==> src/rtl/hazard_pkg.sv <==
// rtl/hazard_pkg.sv - shared types and load-use detect helper for the hazard controller
package hazard_pkg;

    localparam int REG_ADDR_W = 5;

    typedef enum logic [1:0] {HZ_IDLE, HZ_STALL, HZ_FLUSH} hz_state_e;

    // Register x0 is hard-wired zero, so a load targeting it never creates a dependency
    function automatic logic load_use(
        input logic [REG_ADDR_W-1:0] rs1,
        input logic [REG_ADDR_W-1:0] rs2,
        input logic                  rs1_en,
        input logic                  rs2_en,
        input logic [REG_ADDR_W-1:0] ex_rd,
        input logic                  ex_load
    );
        return ex_load && (ex_rd != '0) &&
               ((rs1_en && (rs1 == ex_rd)) || (rs2_en && (rs2 == ex_rd)));
    endfunction

endpackage

==> src/rtl/hazard_ctrl_if.sv <==
// rtl/hazard_ctrl_if.sv - pipeline-side hazard/stall bundle with master and slave views
interface hazard_ctrl_if #(
    parameter int CNT_W = 32
) ();
    import hazard_pkg::*;

    logic [REG_ADDR_W-1:0] i_id_rs1;
    logic [REG_ADDR_W-1:0] i_id_rs2;
    logic                  i_id_rs1_en;
    logic                  i_id_rs2_en;
    logic [REG_ADDR_W-1:0] i_ex_rd;
    logic                  i_ex_mem_rd;
    logic                  i_ex_redirect;
    logic                  o_pc_stall;
    logic                  o_if_id_stall;
    logic                  o_if_id_flush;
    logic                  o_id_ex_flush;
    logic                  o_busy;
    logic [CNT_W-1:0]      o_stall_cnt;
    logic [CNT_W-1:0]      o_flush_cnt;

    modport master (
        output i_id_rs1, i_id_rs2, i_id_rs1_en, i_id_rs2_en, i_ex_rd, i_ex_mem_rd, i_ex_redirect,
        input  o_pc_stall, o_if_id_stall, o_if_id_flush, o_id_ex_flush, o_busy,
               o_stall_cnt, o_flush_cnt
    );

    modport slave (
        input  i_id_rs1, i_id_rs2, i_id_rs1_en, i_id_rs2_en, i_ex_rd, i_ex_mem_rd, i_ex_redirect,
        output o_pc_stall, o_if_id_stall, o_if_id_flush, o_id_ex_flush, o_busy,
               o_stall_cnt, o_flush_cnt
    );

endinterface

==> src/rtl/sat_counter.sv <==
// rtl/sat_counter.sv - up-counter that holds at all-ones instead of wrapping
module sat_counter #(
    parameter int W = 32
) (
    input  logic         clk,
    input  logic         rst_n,
    input  logic         inc,
    output logic [W-1:0] cnt
);

    logic [W-1:0] cnt_q;
    logic [W-1:0] cnt_d;

    always_comb begin
        cnt_d = cnt_q;
        if (inc && (cnt_q != '1)) begin
            cnt_d = cnt_q + 1'b1;
        end
    end

    always_ff @(posedge clk or negedge rst_n) begin
        if (!rst_n) begin
            cnt_q <= '0;
        end else begin
            cnt_q <= cnt_d;
        end
    end

    assign cnt = cnt_q;

endmodule

==> src/rtl/hazard_ctrl.sv <==
// rtl/hazard_ctrl.sv - load-use stall and redirect flush sequencer with perf counters
module hazard_ctrl
    import hazard_pkg::*;
#(
    parameter int LOAD_STALL_CYC = 1,
    parameter int FLUSH_CYC      = 1,
    parameter int CNT_W          = 32
) (
    input  logic         i_clk,
    input  logic         i_rst_n,
    hazard_ctrl_if.slave bus
);

    localparam int MAX_CYC = (LOAD_STALL_CYC > FLUSH_CYC) ? LOAD_STALL_CYC : FLUSH_CYC;
    localparam int SEQ_W   = $clog2(MAX_CYC + 1);

    hz_state_e  state_q, state_d;
    logic [SEQ_W-1:0] cnt_q, cnt_d;

    logic hazard;
    logic pc_stall, if_id_stall, if_id_flush, id_ex_flush, flush_accept;

    assign hazard = load_use(bus.i_id_rs1, bus.i_id_rs2, bus.i_id_rs1_en, bus.i_id_rs2_en,
                             bus.i_ex_rd, bus.i_ex_mem_rd);

    always_comb begin
        state_d      = state_q;
        cnt_d        = cnt_q;
        pc_stall     = 1'b0;
        if_id_stall  = 1'b0;
        if_id_flush  = 1'b0;
        id_ex_flush  = 1'b0;
        flush_accept = 1'b0;
        // A redirect wins everywhere: whatever sits in ID is on the wrong path
        if (bus.i_ex_redirect) begin
            if_id_flush  = 1'b1;
            id_ex_flush  = 1'b1;
            flush_accept = 1'b1;
            if (FLUSH_CYC > 1) begin
                state_d = HZ_FLUSH;
                cnt_d   = SEQ_W'(FLUSH_CYC - 1);
            end else begin
                state_d = HZ_IDLE;
            end
        end else begin
            case (state_q)
                HZ_IDLE: begin
                    if (hazard) begin
                        pc_stall    = 1'b1;
                        if_id_stall = 1'b1;
                        id_ex_flush = 1'b1;
                        if (LOAD_STALL_CYC > 1) begin
                            state_d = HZ_STALL;
                            cnt_d   = SEQ_W'(LOAD_STALL_CYC - 1);
                        end
                    end
                end
                HZ_STALL: begin
                    pc_stall    = 1'b1;
                    if_id_stall = 1'b1;
                    id_ex_flush = 1'b1;
                    cnt_d       = cnt_q - 1'b1;
                    if (cnt_q == SEQ_W'(1)) state_d = HZ_IDLE;
                end
                HZ_FLUSH: begin
                    if_id_flush = 1'b1;
                    id_ex_flush = 1'b1;
                    cnt_d       = cnt_q - 1'b1;
                    if (cnt_q == SEQ_W'(1)) state_d = HZ_IDLE;
                end
                default: state_d = HZ_IDLE;
            endcase
        end
    end

    always_ff @(posedge i_clk or negedge i_rst_n) begin
        if (!i_rst_n) begin
            state_q <= HZ_IDLE;
            cnt_q   <= '0;
        end else begin
            state_q <= state_d;
            cnt_q   <= cnt_d;
        end
    end

    // Mealy outputs are gated so nothing leaks out while reset is held
    assign bus.o_pc_stall    = pc_stall    & i_rst_n;
    assign bus.o_if_id_stall = if_id_stall & i_rst_n;
    assign bus.o_if_id_flush = if_id_flush & i_rst_n;
    assign bus.o_id_ex_flush = id_ex_flush & i_rst_n;
    assign bus.o_busy        = (state_q != HZ_IDLE);

    sat_counter #(.W(CNT_W)) u_stall_cnt (
        .clk   (i_clk),
        .rst_n (i_rst_n),
        .inc   (pc_stall & i_rst_n),
        .cnt   (bus.o_stall_cnt)
    );

    sat_counter #(.W(CNT_W)) u_flush_cnt (
        .clk   (i_clk),
        .rst_n (i_rst_n),
        .inc   (flush_accept & i_rst_n),
        .cnt   (bus.o_flush_cnt)
    );

endmodule
==> src/flat_wrapper.sv <==
// flat-port wrapper written by rule: the top's interface ports become plain ports
module hazard_ctrl_flat import hazard_pkg::*;
#(
    parameter int LOAD_STALL_CYC = 1,
    parameter int FLUSH_CYC      = 1,
    parameter int CNT_W          = 32
)
  (i_clk, i_rst_n, bus_i_id_rs1, bus_i_id_rs2, bus_i_id_rs1_en, bus_i_id_rs2_en, bus_i_ex_rd, bus_i_ex_mem_rd, bus_i_ex_redirect, bus_o_pc_stall, bus_o_if_id_stall, bus_o_if_id_flush, bus_o_id_ex_flush, bus_o_busy, bus_o_stall_cnt, bus_o_flush_cnt);
  hazard_ctrl_if #(.CNT_W(CNT_W)) bus_i ();
  input  logic i_clk;
  input  logic i_rst_n;
  input wire logic [$bits(bus_i.i_id_rs1)-1:0] bus_i_id_rs1;
  input wire logic [$bits(bus_i.i_id_rs2)-1:0] bus_i_id_rs2;
  input wire logic [$bits(bus_i.i_id_rs1_en)-1:0] bus_i_id_rs1_en;
  input wire logic [$bits(bus_i.i_id_rs2_en)-1:0] bus_i_id_rs2_en;
  input wire logic [$bits(bus_i.i_ex_rd)-1:0] bus_i_ex_rd;
  input wire logic [$bits(bus_i.i_ex_mem_rd)-1:0] bus_i_ex_mem_rd;
  input wire logic [$bits(bus_i.i_ex_redirect)-1:0] bus_i_ex_redirect;
  output wire logic [$bits(bus_i.o_pc_stall)-1:0] bus_o_pc_stall;
  output wire logic [$bits(bus_i.o_if_id_stall)-1:0] bus_o_if_id_stall;
  output wire logic [$bits(bus_i.o_if_id_flush)-1:0] bus_o_if_id_flush;
  output wire logic [$bits(bus_i.o_id_ex_flush)-1:0] bus_o_id_ex_flush;
  output wire logic [$bits(bus_i.o_busy)-1:0] bus_o_busy;
  output wire logic [$bits(bus_i.o_stall_cnt)-1:0] bus_o_stall_cnt;
  output wire logic [$bits(bus_i.o_flush_cnt)-1:0] bus_o_flush_cnt;
  assign bus_i.i_id_rs1 = bus_i_id_rs1;
  assign bus_i.i_id_rs2 = bus_i_id_rs2;
  assign bus_i.i_id_rs1_en = bus_i_id_rs1_en;
  assign bus_i.i_id_rs2_en = bus_i_id_rs2_en;
  assign bus_i.i_ex_rd = bus_i_ex_rd;
  assign bus_i.i_ex_mem_rd = bus_i_ex_mem_rd;
  assign bus_i.i_ex_redirect = bus_i_ex_redirect;
  assign bus_o_pc_stall = bus_i.o_pc_stall;
  assign bus_o_if_id_stall = bus_i.o_if_id_stall;
  assign bus_o_if_id_flush = bus_i.o_if_id_flush;
  assign bus_o_id_ex_flush = bus_i.o_id_ex_flush;
  assign bus_o_busy = bus_i.o_busy;
  assign bus_o_stall_cnt = bus_i.o_stall_cnt;
  assign bus_o_flush_cnt = bus_i.o_flush_cnt;
  hazard_ctrl #(.LOAD_STALL_CYC(LOAD_STALL_CYC), .FLUSH_CYC(FLUSH_CYC), .CNT_W(CNT_W)) u_core (.i_clk(i_clk), .i_rst_n(i_rst_n), .bus(bus_i));
endmodule
==> config.mk <==
export PLATFORM = asap7
export DESIGN_NAME = hazard_ctrl_flat
export DESIGN_NICKNAME = d
export VERILOG_FILES = /design/src/rtl/hazard_pkg.sv /design/src/rtl/hazard_ctrl_if.sv /design/src/rtl/sat_counter.sv /design/src/rtl/hazard_ctrl.sv /design/src/flat_wrapper.sv
export SDC_FILE = /design/constraint.sdc
export NUM_CORES = 1
export LEC_CHECK = 0
export BUFFER_PORTS_ARGS = -buffer_cell BUFx4_ASAP7_75t_R
export CELL_PAD_IN_SITES_DETAIL_PLACEMENT = 2
export CELL_PAD_IN_SITES_GLOBAL_PLACEMENT = 2
export CORE_ASPECT_RATIO = 0.9
export CORE_MARGIN = 1
export CORE_UTILIZATION = 25
export CORNER = WC
export DETAILED_ROUTE_END_ITERATION = 10
export GPL_TIMING_DRIVEN = 0
export PLACE_DENSITY_LB_ADDON = 0.1
export SYNTH_ARGS = -nofsm -noshare
export SYNTH_HDL_FRONTEND = slang
export SYNTH_HIERARCHICAL = 1
export SYNTH_MINIMUM_KEEP_SIZE = 0
export SYNTH_SLANG_ARGS = --single-unit
==> constraint.sdc <==
# times in ps, capacitances in fF
create_clock -name i_clk -period 1460 [get_ports i_clk]
set_input_delay 146 -clock i_clk [delete_from_list [all_inputs] [get_ports i_clk]]
set_output_delay 146 -clock i_clk [all_outputs]
set_load 2 [all_outputs]
# ---- After elaboration in Yosys (flattened, before gate mapping)
# Cells that the tools add are included.
# Widths: inputs -> output; s select.
dict set report classes {
  add_sub_neg 3
  eq_ne 8
  mux 11
  bitwise 5
  n_reduce_logical 13
}
# op count
set ops {}
lappend ops {{$add 32x1->32 const B} 2}
lappend ops {{$ne 32x32->1 const B} 2}
lappend ops {{$eq 5x5->1} 2}
lappend ops {{$logic_and 1x1->1} 6}
lappend ops {{$mux 1} 6}
lappend ops {{$reduce_bool 5->1} 1}
lappend ops {{$and 1x1->1} 4}
lappend ops {{$mux 2} 2}
lappend ops {{$pmux 1 s2} 2}
lappend ops {{$pmux 2 s2} 1}
lappend ops {{$reduce_and 2->1} 2}
lappend ops {{$ne 3x1->1 const B} 1}
lappend ops {{$eq 2x1->1 const B} 1}
lappend ops {{$eq 2x2->1 const B} 1}
lappend ops {{$logic_not 2->1} 1}
lappend ops {{$ne 2x2->1 const B} 1}
lappend ops {{$reduce_bool 2->1} 1}
lappend ops {{$reduce_or 2->1} 1}
lappend ops {{$logic_or 1x1->1} 1}
lappend ops {{$not 1->1} 1}
lappend ops {{$sub 1x1->1 const B} 1}
dict set report totals {
  ff_bits 67
  in_bits 21
  output_inout_bits 69
  elab_cells 44
}

# ---- Logic depth before layout (Yosys ltp)
# Gate-level depths: netlist of the first run.
dict set report depth {
  ltp_word 9
  depth_mapped 10
  mapped_depth_nobuf 9
}

# ---- Modules after synthesis
# The synthesis of the first run kept the hierarchy.
# module instances cells_each area_each_um2 seq_area_each_um2
set by_module_without_submodules {}
lappend by_module_without_submodules {sat_counter 2 177 25.865 12.131}
lappend by_module_without_submodules {hazard_ctrl 1 24 2.872 0.000}

# ---- Worst setup path after synthesis of the first run
# OpenSTA, ideal clock, no wires.
dict set report synth_timing {
  kind {input-to-reg}
  startpoint {input port bus_i_ex_rd[0]}
  endpoint {register u_core.u_stall_cnt.cnt_q[26], in the netlist u_core/u_stall_cnt/cnt[26]}
  setup_ps 38.0
  arrival_time_ps 595.9
  t_required_ps 1422.0
  slack_ps 826.1
  stages 10
  n_path_buf 1
  path_cell_list {XNOR2x2 > AND4x1 > AO22x2 > AND3x2 > INVx1 > OR3x1 > BUFx2 > OR4x1 > OR4x1 > AOI21x1}
}
dict set report synth_via {
  elab_chain_len 9
  word_cells_on_any_way 13
  classes_between {eq/ne (2); mux (3); bitwise (1); reduce/logical (7)}
}
# item line
set synth_rtl {}
lappend synth_rtl {{start, declared} flat_wrapper.sv:16} ;# input wire logic [$bits(bus_i.i_ex_rd)-1:0] bus_i_ex_rd;
lappend synth_rtl {{$eq 5x5->1} hazard_pkg.sv:18} ;# ((rs1_en && (rs1 == ex_rd)) || (rs2_en && (rs2 == ex_rd)));
lappend synth_rtl {{$logic_and 1x1->1} hazard_pkg.sv:18}
lappend synth_rtl {{$logic_or 1x1->1} hazard_pkg.sv:18}
lappend synth_rtl {{$logic_and 1x1->1 (*)} hazard_pkg.sv:17} ;# return ex_load && (ex_rd != '0) &&
lappend synth_rtl {{$mux 1 (*)} -}
lappend synth_rtl {{$pmux 1 s2 (*)} -}
lappend synth_rtl {{$mux 1 (*)} -}
lappend synth_rtl {{$and 1x1->1 (*)} -}
lappend synth_rtl {{named net bus_o_if_id_stall} flat_wrapper.sv:20} ;# output wire logic [$bits(bus_i.o_if_id_stall)-1:0] bus_o_if_id_stall;
lappend synth_rtl {{$logic_and 1x1->1 (*)} sat_counter.sv:16} ;# if (inc && (cnt_q != '1)) begin
lappend synth_rtl {{end signal, assigned} sat_counter.sv:25} ;# cnt_q <= cnt_d;
lappend synth_rtl {{end, declared} sat_counter.sv:11} ;# logic [W-1:0] cnt_q;
# Mark *: on every way through the listed nets, which the timed path passes. The rest lies on a longest branch.
# A chain may end at the register's enable or synchronous reset.

# ---- Final worst setup path of the first run
dict set report layout_timing {
  startpoint {input port i_rst_n}
  endpoint {register u_core.u_stall_cnt.cnt_q[26], in the netlist u_core/u_stall_cnt/cnt[26]}
}
dict set report layout_via {
  elab_chain_len 2
}
# item line
set layout_rtl {}
lappend layout_rtl {{start, declared} flat_wrapper.sv:11} ;# input logic i_rst_n;
lappend layout_rtl {{$and 1x1->1} hazard_ctrl.sv:96} ;# .inc (pc_stall & i_rst_n),
lappend layout_rtl {{$logic_and 1x1->1} sat_counter.sv:16}
# Every way passes these cells.

==> summary.md, run 1 <==
| Metric | Value |
|---|---|
| Outcome | `finished clean` |
| Worst Reg-to-Reg Cells | `6` |
| CP Class | `input port to flop` |
| CTS tree | `built` |
| Syn avg cell area | `0.144 µm²` |
| Final Wtd Congestion | `0.539` |
| Initial DRC Count | `70` |
| Storage cell area | `24.3 µm²` |
| DRC | `0` |
| Multi-input gate area | `between 20 and 30 µm²` |
| DR pass1 iterations | `2` |
| P_leak | `820 nW` |
| Max clock buf depth | `2` |
| Area growth syn-to-layout | `30.4%` |
| Clock Sinks | `64` |
| Final Power | `0.0955 mW` |
| Setup Fix Bufs, Post-CTS | `0` |
| Root Buffer | `BUFx4` |
| Rows | `between 50 and 60` |
| #FFs+latches synth | `64` |
| Register area share after synthesis | `0.444` |
| Worst r2r src | `u_core/u_flush_cnt/cnt[9]$_DFFE_PN0P_` |
| Post-Route WL | `1480 µm` |
| Period utilisation layout | `0.455` |
| Most common cell after layout, fill and taps aside | `BUFx4` |
| Critical Path AT | `725 ps` |
| Layout net count | `560` |
| Remaining antenna violation count after routing | `0` |
| Share of post-route cells with drive strength above 1 | `0.369` |
| Overflow after GRT | `0` |
| Largest net degree at the start of global routing | `67` |
| Tmin final | `664 ps` |
| Clk_skew | `6.60 ps` |
| Hpwl dp | `1130 µm` |
| Most frequent cells in the layout | `BUFx4 (97), INVx1 (67), DFFASRHQNx1 (64), TIEHIx1 (64), OR4x1 (38)` |
| Global-route wire length before repair | `~2300 µm` |
| Reg-to-reg endpoint | `u_core/u_flush_cnt/cnt[18]$_DFFE_PN0P_` |
| Launch point of the worst path | `i_rst_n` |
| Cts hold-fix bufs | `0` |
| Die ar. | `282 µm²` |
| CP startpoint kind | `input port` |
| Worst Setup EP | `u_core/u_stall_cnt/cnt[26]$_DFFE_PN0P_` |
| Die height | `about 16 µm` |
| Hold WC Path Type | `flop to flop` |
| Starting density of the core | `0.255` |
| Critical Path RT | `1521 ps` |
| GR M3 Demand/Resource | `0.107` |
| Pin slew with the least headroom to its limit | `approximately 250 ps` |
| H-tree Lvls | `3` |
| Post-CTS Resized | `0` |
| CTS buffer count | `9` |
| DR vias | `4320` |
| Vias in the first global route | `4196` |
| Die W | `between 15 and 20 µm` |
| Port bufs | `88` |
| Total core area | `about 210 µm²` |
| VDD IR max | `between 0.3 and 0.4 mV` |
| DR vias/cell | `6.69` |
| Fmax | `approximately 1500 MHz` |
| Final TNS setup | `0 ps` |
| Routing usage on M4 | `0.0311` |
| Syn Std Cell Area | `54.6 µm²` |
| Slack of the worst reg-to-reg path | `915 ps` |
| Max-Cap Viols | `0` |
| Clock insertion delay at the later pin of the skew report | `roughly 93 ps` |
| Synth warnings | `35` |
| Pwr Density | `1340 nW/µm²` |
| IO Count | `90` |
| Unrepaired setup endpoints after global routing | `false` |
| Util after Layout | `0.332` |
| GRT Total Usage | `0.0650` |
| Relative slew slack | `0.214` |
| Max Slew Vio Count | `0` |
| Avg WL per Cell | `2.30 µm` |
| Syn Inst Count | `378` |
| Clk slew on worst S/H paths | `37 ps` |
| Fill cell count | `around 1200` |
| # diodes | `0` |
| Netlist cell types | `28` |
| CP Capture Type | `flop` |
| M2 Track Usage GR | `0.168` |
| Final hold violations | `0` |
| Number of setup violations in the final report | `0` |
| Crit-path max FO | `between 60 and 70` |
| Grt peak-use layer | `M2` |
worst max-delay path, stage by stage:
cell and delay, ps:
BUFx4 117, AND3x1 79, AND3x2 54, INVx1 33, OR3x1 50, BUFx2 52
OR4x1 80, OR4x1 73, AOI21x1 21
synth_stat cells:
cell	number	area [µm²]
XNOR2x2	37	5.93
AOI21x1	14	1.63
INVx1	67	2.93
NOR3x2	2	0.583
AOI22x1	4	0.583
OA21x2	10	1.02
BUFx2	14	1.02
AO22x2	1	0.146
AND4x1	4	0.408
OR3x1	28	2.45
OR5x2	1	0.131
AND3x1	3	0.262
OR4x2	10	1.17
AND2x2	9	0.787
XNOR2x1	3	0.525
AO21x1	7	0.612
TIEHIx1	2	0.0875
AND3x2	1	0.102
OR2x4	2	0.233
DFFASRHQNx1	64	24.3
OR4x1	38	3.88
OR5x1	20	2.33
OR2x2	8	0.700
TIELOx1	1	0.0437
AND5x1	2	0.233
NOR2x1	22	1.92
OA22x2	2	0.292
NOR3x1	2	0.321
layer usage:
layer | wire, µm | up-vias
M2 | 693 | 2504
M5 | 40 | 0
M1 | - | 1558
M7 | 0 | -
M3 | 614 | 208
M6 | 0 | 0
M4 | 135 | 50
cell type report:
class | count | share of cell area
clock buffer | 13 | 0.0236
multi-input combinational | 230 | 0.369
timing repair buffer | 88 | 0.126
sequential | 64 | 0.341
inverter | 67 | 0.0412
tap | 102 | 0.0418
tie | 65 | 0.0399
clock inverter | 3 | 0.00348
buffer | 14 | 0.0143
registers in the layout, summed over array words and instances, names as in the netlist:
register                flops
u_core/u_flush_cnt/cnt     32
u_core/u_stall_cnt/cnt     32
how the worst min path moves through the flow:
| stage | from | end | cells past startpoint |
|---|---|---|---|
| finish | u_core/u_flush_cnt/cnt[4]$_DFFE_PN0P_ | u_core/u_flush_cnt/cnt[4]$_DFFE_PN0P_ | 1 |
| global route | u_core/u_flush_cnt/cnt[4]$_DFFE_PN0P_ | u_core/u_flush_cnt/cnt[4]$_DFFE_PN0P_ | 1 |
| CTS | u_core/u_flush_cnt/cnt[4]$_DFFE_PN0P_ | u_core/u_flush_cnt/cnt[4]$_DFFE_PN0P_ | 1 |
| detailed placement | u_core/u_flush_cnt/cnt[4]$_DFFE_PN0P_ | u_core/u_flush_cnt/cnt[4]$_DFFE_PN0P_ | 1 |
| global placement | u_core/u_stall_cnt/cnt[4]$_DFFE_PN0P_ | u_core/u_stall_cnt/cnt[4]$_DFFE_PN0P_ | 1 |
| floorplan | u_core/u_flush_cnt/cnt[4]$_DFFE_PN0P_ | u_core/u_flush_cnt/cnt[4]$_DFFE_PN0P_ | 1 |
report_power, final:
part	switching [mW]	leakage, nW	internal, mW	total, mW
clock	0.0162	33.8	0.0175	0.0338
combinational	0.0105	632	0.0119	0.0231
sequential	0.00374	153	0.0348	0.0387
through the flow:
step | instances | worst slack [ps] | hold slack [ps] | cell area (µm²)
after floorplan | 440 | 826 | 86.4 | 57.3
after global placement | 630 | 697 | 93.6 | 69.3
after detailed placement | 630 | 696 | 94.3 | 69.3
after CTS | 646 | 795 | 94.8 | 71.2
after global routing | 646 | 771 | 97.8 | 71.2
final | 646 | 796 | 94.1 | 71.2
cells by family (layout without fill, tap and decap cells):
kind of cell | Yosys count | after routing | synth area share
compound gates | 38 | 38 | 0.0785
flops | 64 | 64 | 0.444
xor+xnor | 40 | 40 | 0.118
simple gates | 152 | 152 | 0.284
other cells | 3 | 65 | 0.00240
buf+inv | 81 | 185 | 0.0724
No activity file was read; power rests on OpenSTA's default activity.
==> inputs of run 2 (changes only) <==
Clock period 1460 ps to 530 ps, I/O delays scaled along.
==> run 2 against run 1 <==
Against the previous run:
- total power rose to 2.7 times the previous value
- flip-flop and latch count did not move
- die area is the same
- register-to-register slack got worse by 910 ps
- cell count is 4.8% higher
- critical path depth is 4 lower
- sequential share of layout area shrank 1.1 points
- worst setup slack lost 790 ps
- highest routed layer unchanged
==> summary.md, run 2 (synthesized netlist as in run 1, its figures left out) <==
| Metric | Value |
|---|---|
| Most common cell after layout, fill and taps aside | `BUFx4` |
| Clk_skew | `6.38 ps (-0.220 ps)` |
| Clock Sinks | `64 (unchanged)` |
| Storage cell area | `24.3 µm² (unchanged)` |
| Sw Share | `0.325 (+0.00641)` |
| M3 routed WL | `659 µm (+7.3%)` |
| Clk slew on worst S/H paths | `35 ps (-2 ps)` |
| Die W | `17.6 µm (unchanged)` |
| Critical Path AT | `582 ps (-142 ps)` |
| Crit-path max FO | `6 (-91%)` |
| Util after Layout | `0.343 (+0.0108)` |
| Launch point of the worst path | `u_core/u_stall_cnt/cnt[11]$_DFFE_PN0P_` |
| Max Slew Vio Count | `0 (unchanged)` |
| Vias in the first global route | `4127 (-1.6%)` |
| Max clock buf depth | `2 (unchanged)` |
| Number of setup violations in the final report | `0 (unchanged)` |
| Hpwl dp | `1130 µm (-0.51%)` |
| DRC | `0 (unchanged)` |
| GRT Total Usage | `0.0659 (+0.000875)` |
| Final hold violations | `0 (unchanged)` |
| Share of post-route cells with drive strength above 1 | `0.405 (+0.0357)` |
| CP startpoint kind | `flop` |
| Overflow after GRT | `0 (unchanged)` |
| CP max stage delay | `115 ps (-2 ps)` |
| Critical Path RT | `592 ps (-929 ps)` |
| Largest net degree at the start of global routing | `47 (-30%)` |
| DR vias/cell | `6.50 (-2.8%)` |
| Crit-path cells | `OR4x2 > OR5x1 > OR5x1 > OR5x1 > XNOR2x1` |
| CP max stage cell | `DFFASRHQNx1` |
| CTS buffer count | `9 (unchanged)` |
| Relative slew slack | `0.547 (+0.333)` |
| Multi-input gate area | `26.3 µm² (unchanged)` |
| DR pass1 iterations | `3 (+1)` |
| NetSw | `0.0838 mW (+180%)` |
| Port bufs | `88 (unchanged)` |
| Global-route wire length before repair | `2320 µm (+0.35%)` |
| Comb pwr share | `0.256 (+0.015)` |
| P_int | `0.173 mW (+170%)` |
| Avg WL per Cell | `2.24 µm (-2.6%)` |
| Fill cell count | `1271 (+3.7%)` |
| Fmax | `1920 MHz` |
| Initial DRC Count | `110 (+57%)` |
| Outcome | `finished clean` |
| CP Class | `flop to flop` |
| DR vias | `4399 (+1.8%)` |
| DRT M2 WL | `679 µm (-2.0%)` |
| CP most frequent cell | `OR5x1` |
| Rows | `51 (unchanged)` |
| Total core area | `214 µm² (unchanged)` |
| Hold Worst Slack | `19.6 ps (-74.4 ps)` |
| Pin slew with the least headroom to its limit | `145 ps (-107 ps)` |
| CP Capture Type | `flop` |
| Post-Route WL | `1520 µm (+2.1%)` |
| Layout net count | `591 (+5.5%)` |
| Tmin final | `521 ps` |
| Design area | `73.5 µm² (+3.2%)` |
| P_leak | `882 nW (+7.6%)` |
| Hold WC Path Type | `input port to asynchronous set/reset pin` |
| Seq pwr share | `0.408 (+0.003)` |
| Period utilisation layout | `0.982` |
| Routed wl M4 | `145 µm (+7.4%)` |
| Max-Cap Viols | `0 (unchanged)` |
| Worst Reg-to-Reg Cells | `5 (-1)` |
| Root Buffer | `BUFx4` |
| Clock insertion delay at the later pin of the skew report | `93 ps (about the same)` |
| Area growth syn-to-layout | `34.6%` |
| Worst r2r src | `u_core/u_stall_cnt/cnt[11]$_DFFE_PN0P_` |
| Starting density of the core | `0.255 (unchanged)` |
| CTS tree | `built` |
| Most frequent cells in the layout | `BUFx4 (96), INVx1 (66), DFFASRHQNx1 (64), TIEHIx1 (64), BUFx2 (40)` |
| IO Count | `90 (unchanged)` |
| Die ar. | `282 µm² (unchanged)` |
| Clock group share of total power | `0.336 (-0.017)` |
| Die height | `16.0 µm (unchanged)` |
| Remaining antenna violation count after routing | `0 (unchanged)` |
| Placed inst area | `69.3 µm² (about the same)` |
| H-tree Lvls | `3 (unchanged)` |
| VDD IR max | `1.04 mV (+240%)` |
| # diodes | `0 (unchanged)` |
| Final Wtd Congestion | `0.537 (-0.45%)` |
| Pwr Density | `3500 nW/µm² (+160%)` |
==> run 2: repair_timing <==
item | 4_1_cts | 5_1_grt
endpoints found under the setup margin | 9 | 22
hold endpoints to repair | 46 | 0
hold buffers | 3 | 0
setup buffers | 4 | 24
==> run 2: critical path, delay by kind of cell (launching register included) <==
family,cells,cell delay [ps]
DFF,1,115
xor gates and xnor gates,1,23
and+or+nand+nor,4,349
==> run 2: final cells by class <==
type	count	area share
well taps	102	0.0405
clock inverters	4	0.00417
inverters	67	0.0401
tie cells	65	0.0387
multi-input cells	230	0.357
plain buffers	14	0.0147
flip-flops and latches	64	0.330
clock buffers	12	0.0200
repair buffers	119	0.155
==> run 2: per-stage QoR <==
stage | power [mW] | TNS [ps] | setup WS [ps] | cells
6_report | 0.258 | 0 | 9.28 | 677
5_1_grt | 0.269 | -2.20 | -1.73 | 677
4_1_cts | 0.261 | 0 | 0.114 | 653
3_5_place_dp | 0.172 | -2242 | -123 | 630
3_3_place_gp | 0.171 | -2142 | -119 | 630
2_1_floorplan | 0.144 | 0 | 2.36 | 440
==> run 2: path summary, 6_finish.rpt <==
| path | endpoint | slack [ps] |
|---|---|---|
| hold reg to reg | u_core/u_stall_cnt/cnt[4]$_DFFE_PN0P_ | 93 |
| hold / removal | u_core/u_flush_cnt/cnt[8]$_DFFE_PN0P_ | 20 |
| min in group i_clk | u_core/u_stall_cnt/cnt[0]$_DFFE_PN0P_ | 60 |
| setup / recovery | u_core/u_stall_cnt/cnt[30]$_DFFE_PN0P_ | 9 |
| max in group asynchronous | u_core/u_flush_cnt/cnt[31]$_DFFE_PN0P_ | 457 |
| setup reg to reg | u_core/u_stall_cnt/cnt[30]$_DFFE_PN0P_ | 9 |
==> run 2: power groups by stage <==
stage	clock network, mW	logic, mW	registers (mW)
2_1_floorplan	0	0.0370	0.107
3_3_place_gp	0	0.0628	0.109
3_5_place_dp	0	0.0630	0.109
4_1_cts	0.0893	0.0661	0.105
5_1_grt	0.0928	0.0701	0.106
6_report	0.0866	0.0659	0.105
==> run 2: per-layer routing <==
layer  GRT usage  share of wire
M7             0              0
M6             0              0
M5        0.0131          0.020
M4        0.0359          0.096
M3         0.115           0.43
M2         0.162           0.45
==> inputs of run 3 (changes only) <==
Settings changed: CELL_PAD_IN_SITES_DETAIL_PLACEMENT 2 to default, CELL_PAD_IN_SITES_GLOBAL_PLACEMENT 2 to default, CTS_BUF_LIST from default to BUFx16f_ASAP7_75t_R, PLACE_DENSITY_LB_ADDON 0.1 to default.
==> run 3 against run 2 <==
Against the previous run:
- combinational power hardly changed
- sequential power barely moved
- cell count fell by 3.2%
- worst hold slack worse by 8.0 ps
- global-route usage is 0.83 points lower
- fmax increased by 0.48%
- first-iteration DRC count up 35%
- wire length shrank 13%
- clock skew fell by 0.41 ps
- critical path depth increased by 1
- core utilization barely moved
- sequential share of layout area barely moved
- critical path type unchanged
==> summary.md, run 3 (synthesized netlist as in run 1, its figures left out) <==
| Metric | Value |
|---|---|
| Rows | `51 (unchanged)` |
| Vias in the first global route | `4007 (-2.9%)` |
| Placed Cells | `630 (unchanged)` |
| CP startpoint kind | `flop` |
| Pwr Density | `4350 nW/µm² (+24%)` |
| Clock Sinks | `64 (unchanged)` |
| Util after Layout | `0.343 (about the same)` |
| Hold WC Path Type | `input port to asynchronous set/reset pin` |
| Final hold violations | `0 (unchanged)` |
| Unrepaired setup endpoints after global routing | `false` |
| Sw Share | `0.291 (-0.0339)` |
| CP Capture Type | `flop` |
| Port bufs | `88 (unchanged)` |
| DR pass1 iterations | `4 (+1)` |
| Stages on worst setup path | `6 (+1)` |
| # diodes | `0 (unchanged)` |
| Root Buffer | `BUFx16f` |
| Initial DRC Count | `149 (+35%)` |
| M3 routed WL | `629 µm (-4.6%)` |
| VDD IR max | `2.16 mV (+110%)` |
| Largest net degree at the start of global routing | `67 (+43%)` |
| Period utilisation layout | `0.978 (-0.00471)` |
| NetSw | `0.0932 mW (+11%)` |
| Launch point of the worst path | `u_core/u_stall_cnt/cnt[12]$_DFFE_PN0P_` |
| Max clock buf depth | `2 (unchanged)` |
| Die ar. | `282 µm² (unchanged)` |
| Max-Cap Viols | `0 (unchanged)` |
| CP bufs+invs | `1 (+1)` |
| Overflow after GRT | `0 (unchanged)` |
| Critical Path AT | `549 ps (-33 ps)` |
| Crit-path max FO | `10 (+4)` |
| CTS buffer count | `9 (unchanged)` |
| H-tree Lvls | `3 (unchanged)` |
| CP max stage cell | `DFFASRHQNx1` |
| CP Class | `flop to flop` |
| Outcome | `finished clean` |
| Max Slew Vio Count | `0 (unchanged)` |
| Non-Filler Instances | `655 (-3.2%)` |
| DR vias | `4319 (-1.8%)` |
| GRT Total Usage | `0.0575 (-0.00832)` |
| Tmin final | `518 ps (-2.50 ps)` |
| Routed wl M4 | `128 µm (-12%)` |
| Remaining antenna violation count after routing | `0 (unchanged)` |
| Clk_skew | `5.97 ps (-0.405 ps)` |
| Clock group share of total power | `0.460 (+0.124)` |
| Starting density of the core | `0.255 (unchanged)` |
| Number of setup violations in the final report | `0 (unchanged)` |
| DR vias/cell | `6.59 (+1.5%)` |
| DRT M2 WL | `516 µm (-24%)` |
| P_leak | `878 nW (-0.44%)` |
| Clk slew on worst S/H paths | `14 ps (-21 ps)` |
| Die W | `17.6 µm (unchanged)` |
| CP top delay family | `simple AND/OR/NAND/NOR gates` |
| Most frequent cells in the layout | `BUFx4 (87), INVx1 (67), DFFASRHQNx1 (64), TIEHIx1 (64), OR4x1 (38)` |
| Clock insertion delay at the later pin of the skew report | `66 ps (-27 ps)` |
| P_int | `0.226 mW (+31%)` |
| Post-Route WL | `1310 µm (-13%)` |
| Worst r2r src | `u_core/u_stall_cnt/cnt[12]$_DFFE_PN0P_` |
| Seq pwr share | `0.334 (-0.074)` |
| IO Count | `90 (unchanged)` |
| Crit-path cells | `OR4x1 > OR4x2 > NOR3x2 > BUFx2 > NOR2x1 > XNOR2x2` |
| Final TNS setup | `0 ps (unchanged)` |
| Hold Worst Slack | `11.6 ps (-8.04 ps)` |
| Cts hold-fix bufs | `0 (-3)` |
| Critical Path RT | `561 ps (-31 ps)` |
| Die height | `16.0 µm (unchanged)` |
| Area growth syn-to-layout | `34.6% (about the same)` |
| Worst Reg-to-Reg Cells | `6 (+1)` |
| Avg WL per Cell | `2.01 µm (-10%)` |
| Total core area | `214 µm² (unchanged)` |
| Final Wtd Congestion | `0.565 (+5.2%)` |
| CP max stage delay | `119 ps (+4 ps)` |
| DRC | `0 (unchanged)` |
| Layout net count | `569 (-3.7%)` |
| CTS tree | `built` |
| Comb pwr share | `0.206 (-0.050)` |
| Pin slew with the least headroom to its limit | `189 ps (+44.3 ps)` |
| Most common cell after layout, fill and taps aside | `BUFx4` |
| Global-route wire length before repair | `2080 µm (-10%)` |
| Relative slew slack | `0.409 (-0.138)` |
| Hpwl dp | `987 µm (-13%)` |
| Share of post-route cells with drive strength above 1 | `0.380 (-0.0255)` |
| Fmax | `1930 MHz (+0.48%)` |
==> run 3: changes by cell type in the layout (fill, tap and decap cells not counted), moves of 2 or more <==
cell	before	now
BUFx16f	0	9
BUFx2	40	21
BUFx3	4	1
BUFx4	96	87
BUFx8	3	0
INVx2	1	3
==> run 3: worst reg2reg max path, stage delays in order (launching register included) <==
cell and delay [ps]:
DFFASRHQNx1 119, OR4x1 82, OR4x2 90, NOR3x2 35, BUFx2 65, NOR2x1 43, XNOR2x2 50
==> run 3: timing repair <==
action,in CTS,in global routing
resized for setup,3,4
pin swaps,0,2
setup endpoints to repair,15,9
gates cloned,0,0
setup buffers,2,8
==> run 3: final timing paths <==
| check | end | slack, ps |
|---|---|---|
| setup / recovery | u_core/u_stall_cnt/cnt[18]$_DFFE_PN0P_ | 12 |
| hold / removal | u_core/u_stall_cnt/cnt[16]$_DFFE_PN0P_ | 12 |
| setup reg to reg | u_core/u_stall_cnt/cnt[18]$_DFFE_PN0P_ | 12 |
| hold reg to reg | u_core/u_stall_cnt/cnt[4]$_DFFE_PN0P_ | 90 |
| max in group asynchronous | u_core/u_flush_cnt/cnt[3]$_DFFE_PN0P_ | 469 |
| min in group i_clk | u_core/u_stall_cnt/cnt[4]$_DFFE_PN0P_ | 90 |
==> run 3: cell type report <==
class                   count  area [µm²]
repair buffers             98        9.75
clock buffers               9        2.89
tie cells                  65        2.84
well taps                 102        2.97
flip-flops and latches     64        24.3
inverters                  67        2.96
plain buffers              13        1.01
fillers                  1011         141
multi-input cells         230        26.4
clock inverters             7       0.467
==> run 3: per-stage QoR <==
stage	power [mW]	worst slack, ps	instance area, µm²
2_1_floorplan	0.144	2.36	57.3
3_3_place_gp	0.171	-107	69.3
3_5_place_dp	0.172	-113	69.3
4_1_cts	0.320	2.31	72.8
5_1_grt	0.330	2.83	73.5
6_report	0.320	11.8	73.5
==> run 3: routing by layer <==
layer | part of all wire | vias to the layer above | track usage
M7 | 0 | - | 0
M6 | 0 | 0 | 0
M5 | 0.030 | 0 | 0.0167
M4 | 0.097 | 45 | 0.0270
M3 | 0.48 | 243 | 0.109
M2 | 0.39 | 2454 | 0.130
M1 | - | 1577 | -
==> run 3: power by group through the flow <==
stage | registers, mW | logic, mW | clock network [mW]
floorplan | 0.107 | 0.0370 | 0
global placement | 0.109 | 0.0625 | 0
detailed placement | 0.109 | 0.0629 | 0
CTS | 0.107 | 0.0637 | 0.148
global route | 0.108 | 0.0692 | 0.153
finish | 0.107 | 0.0658 | 0.147
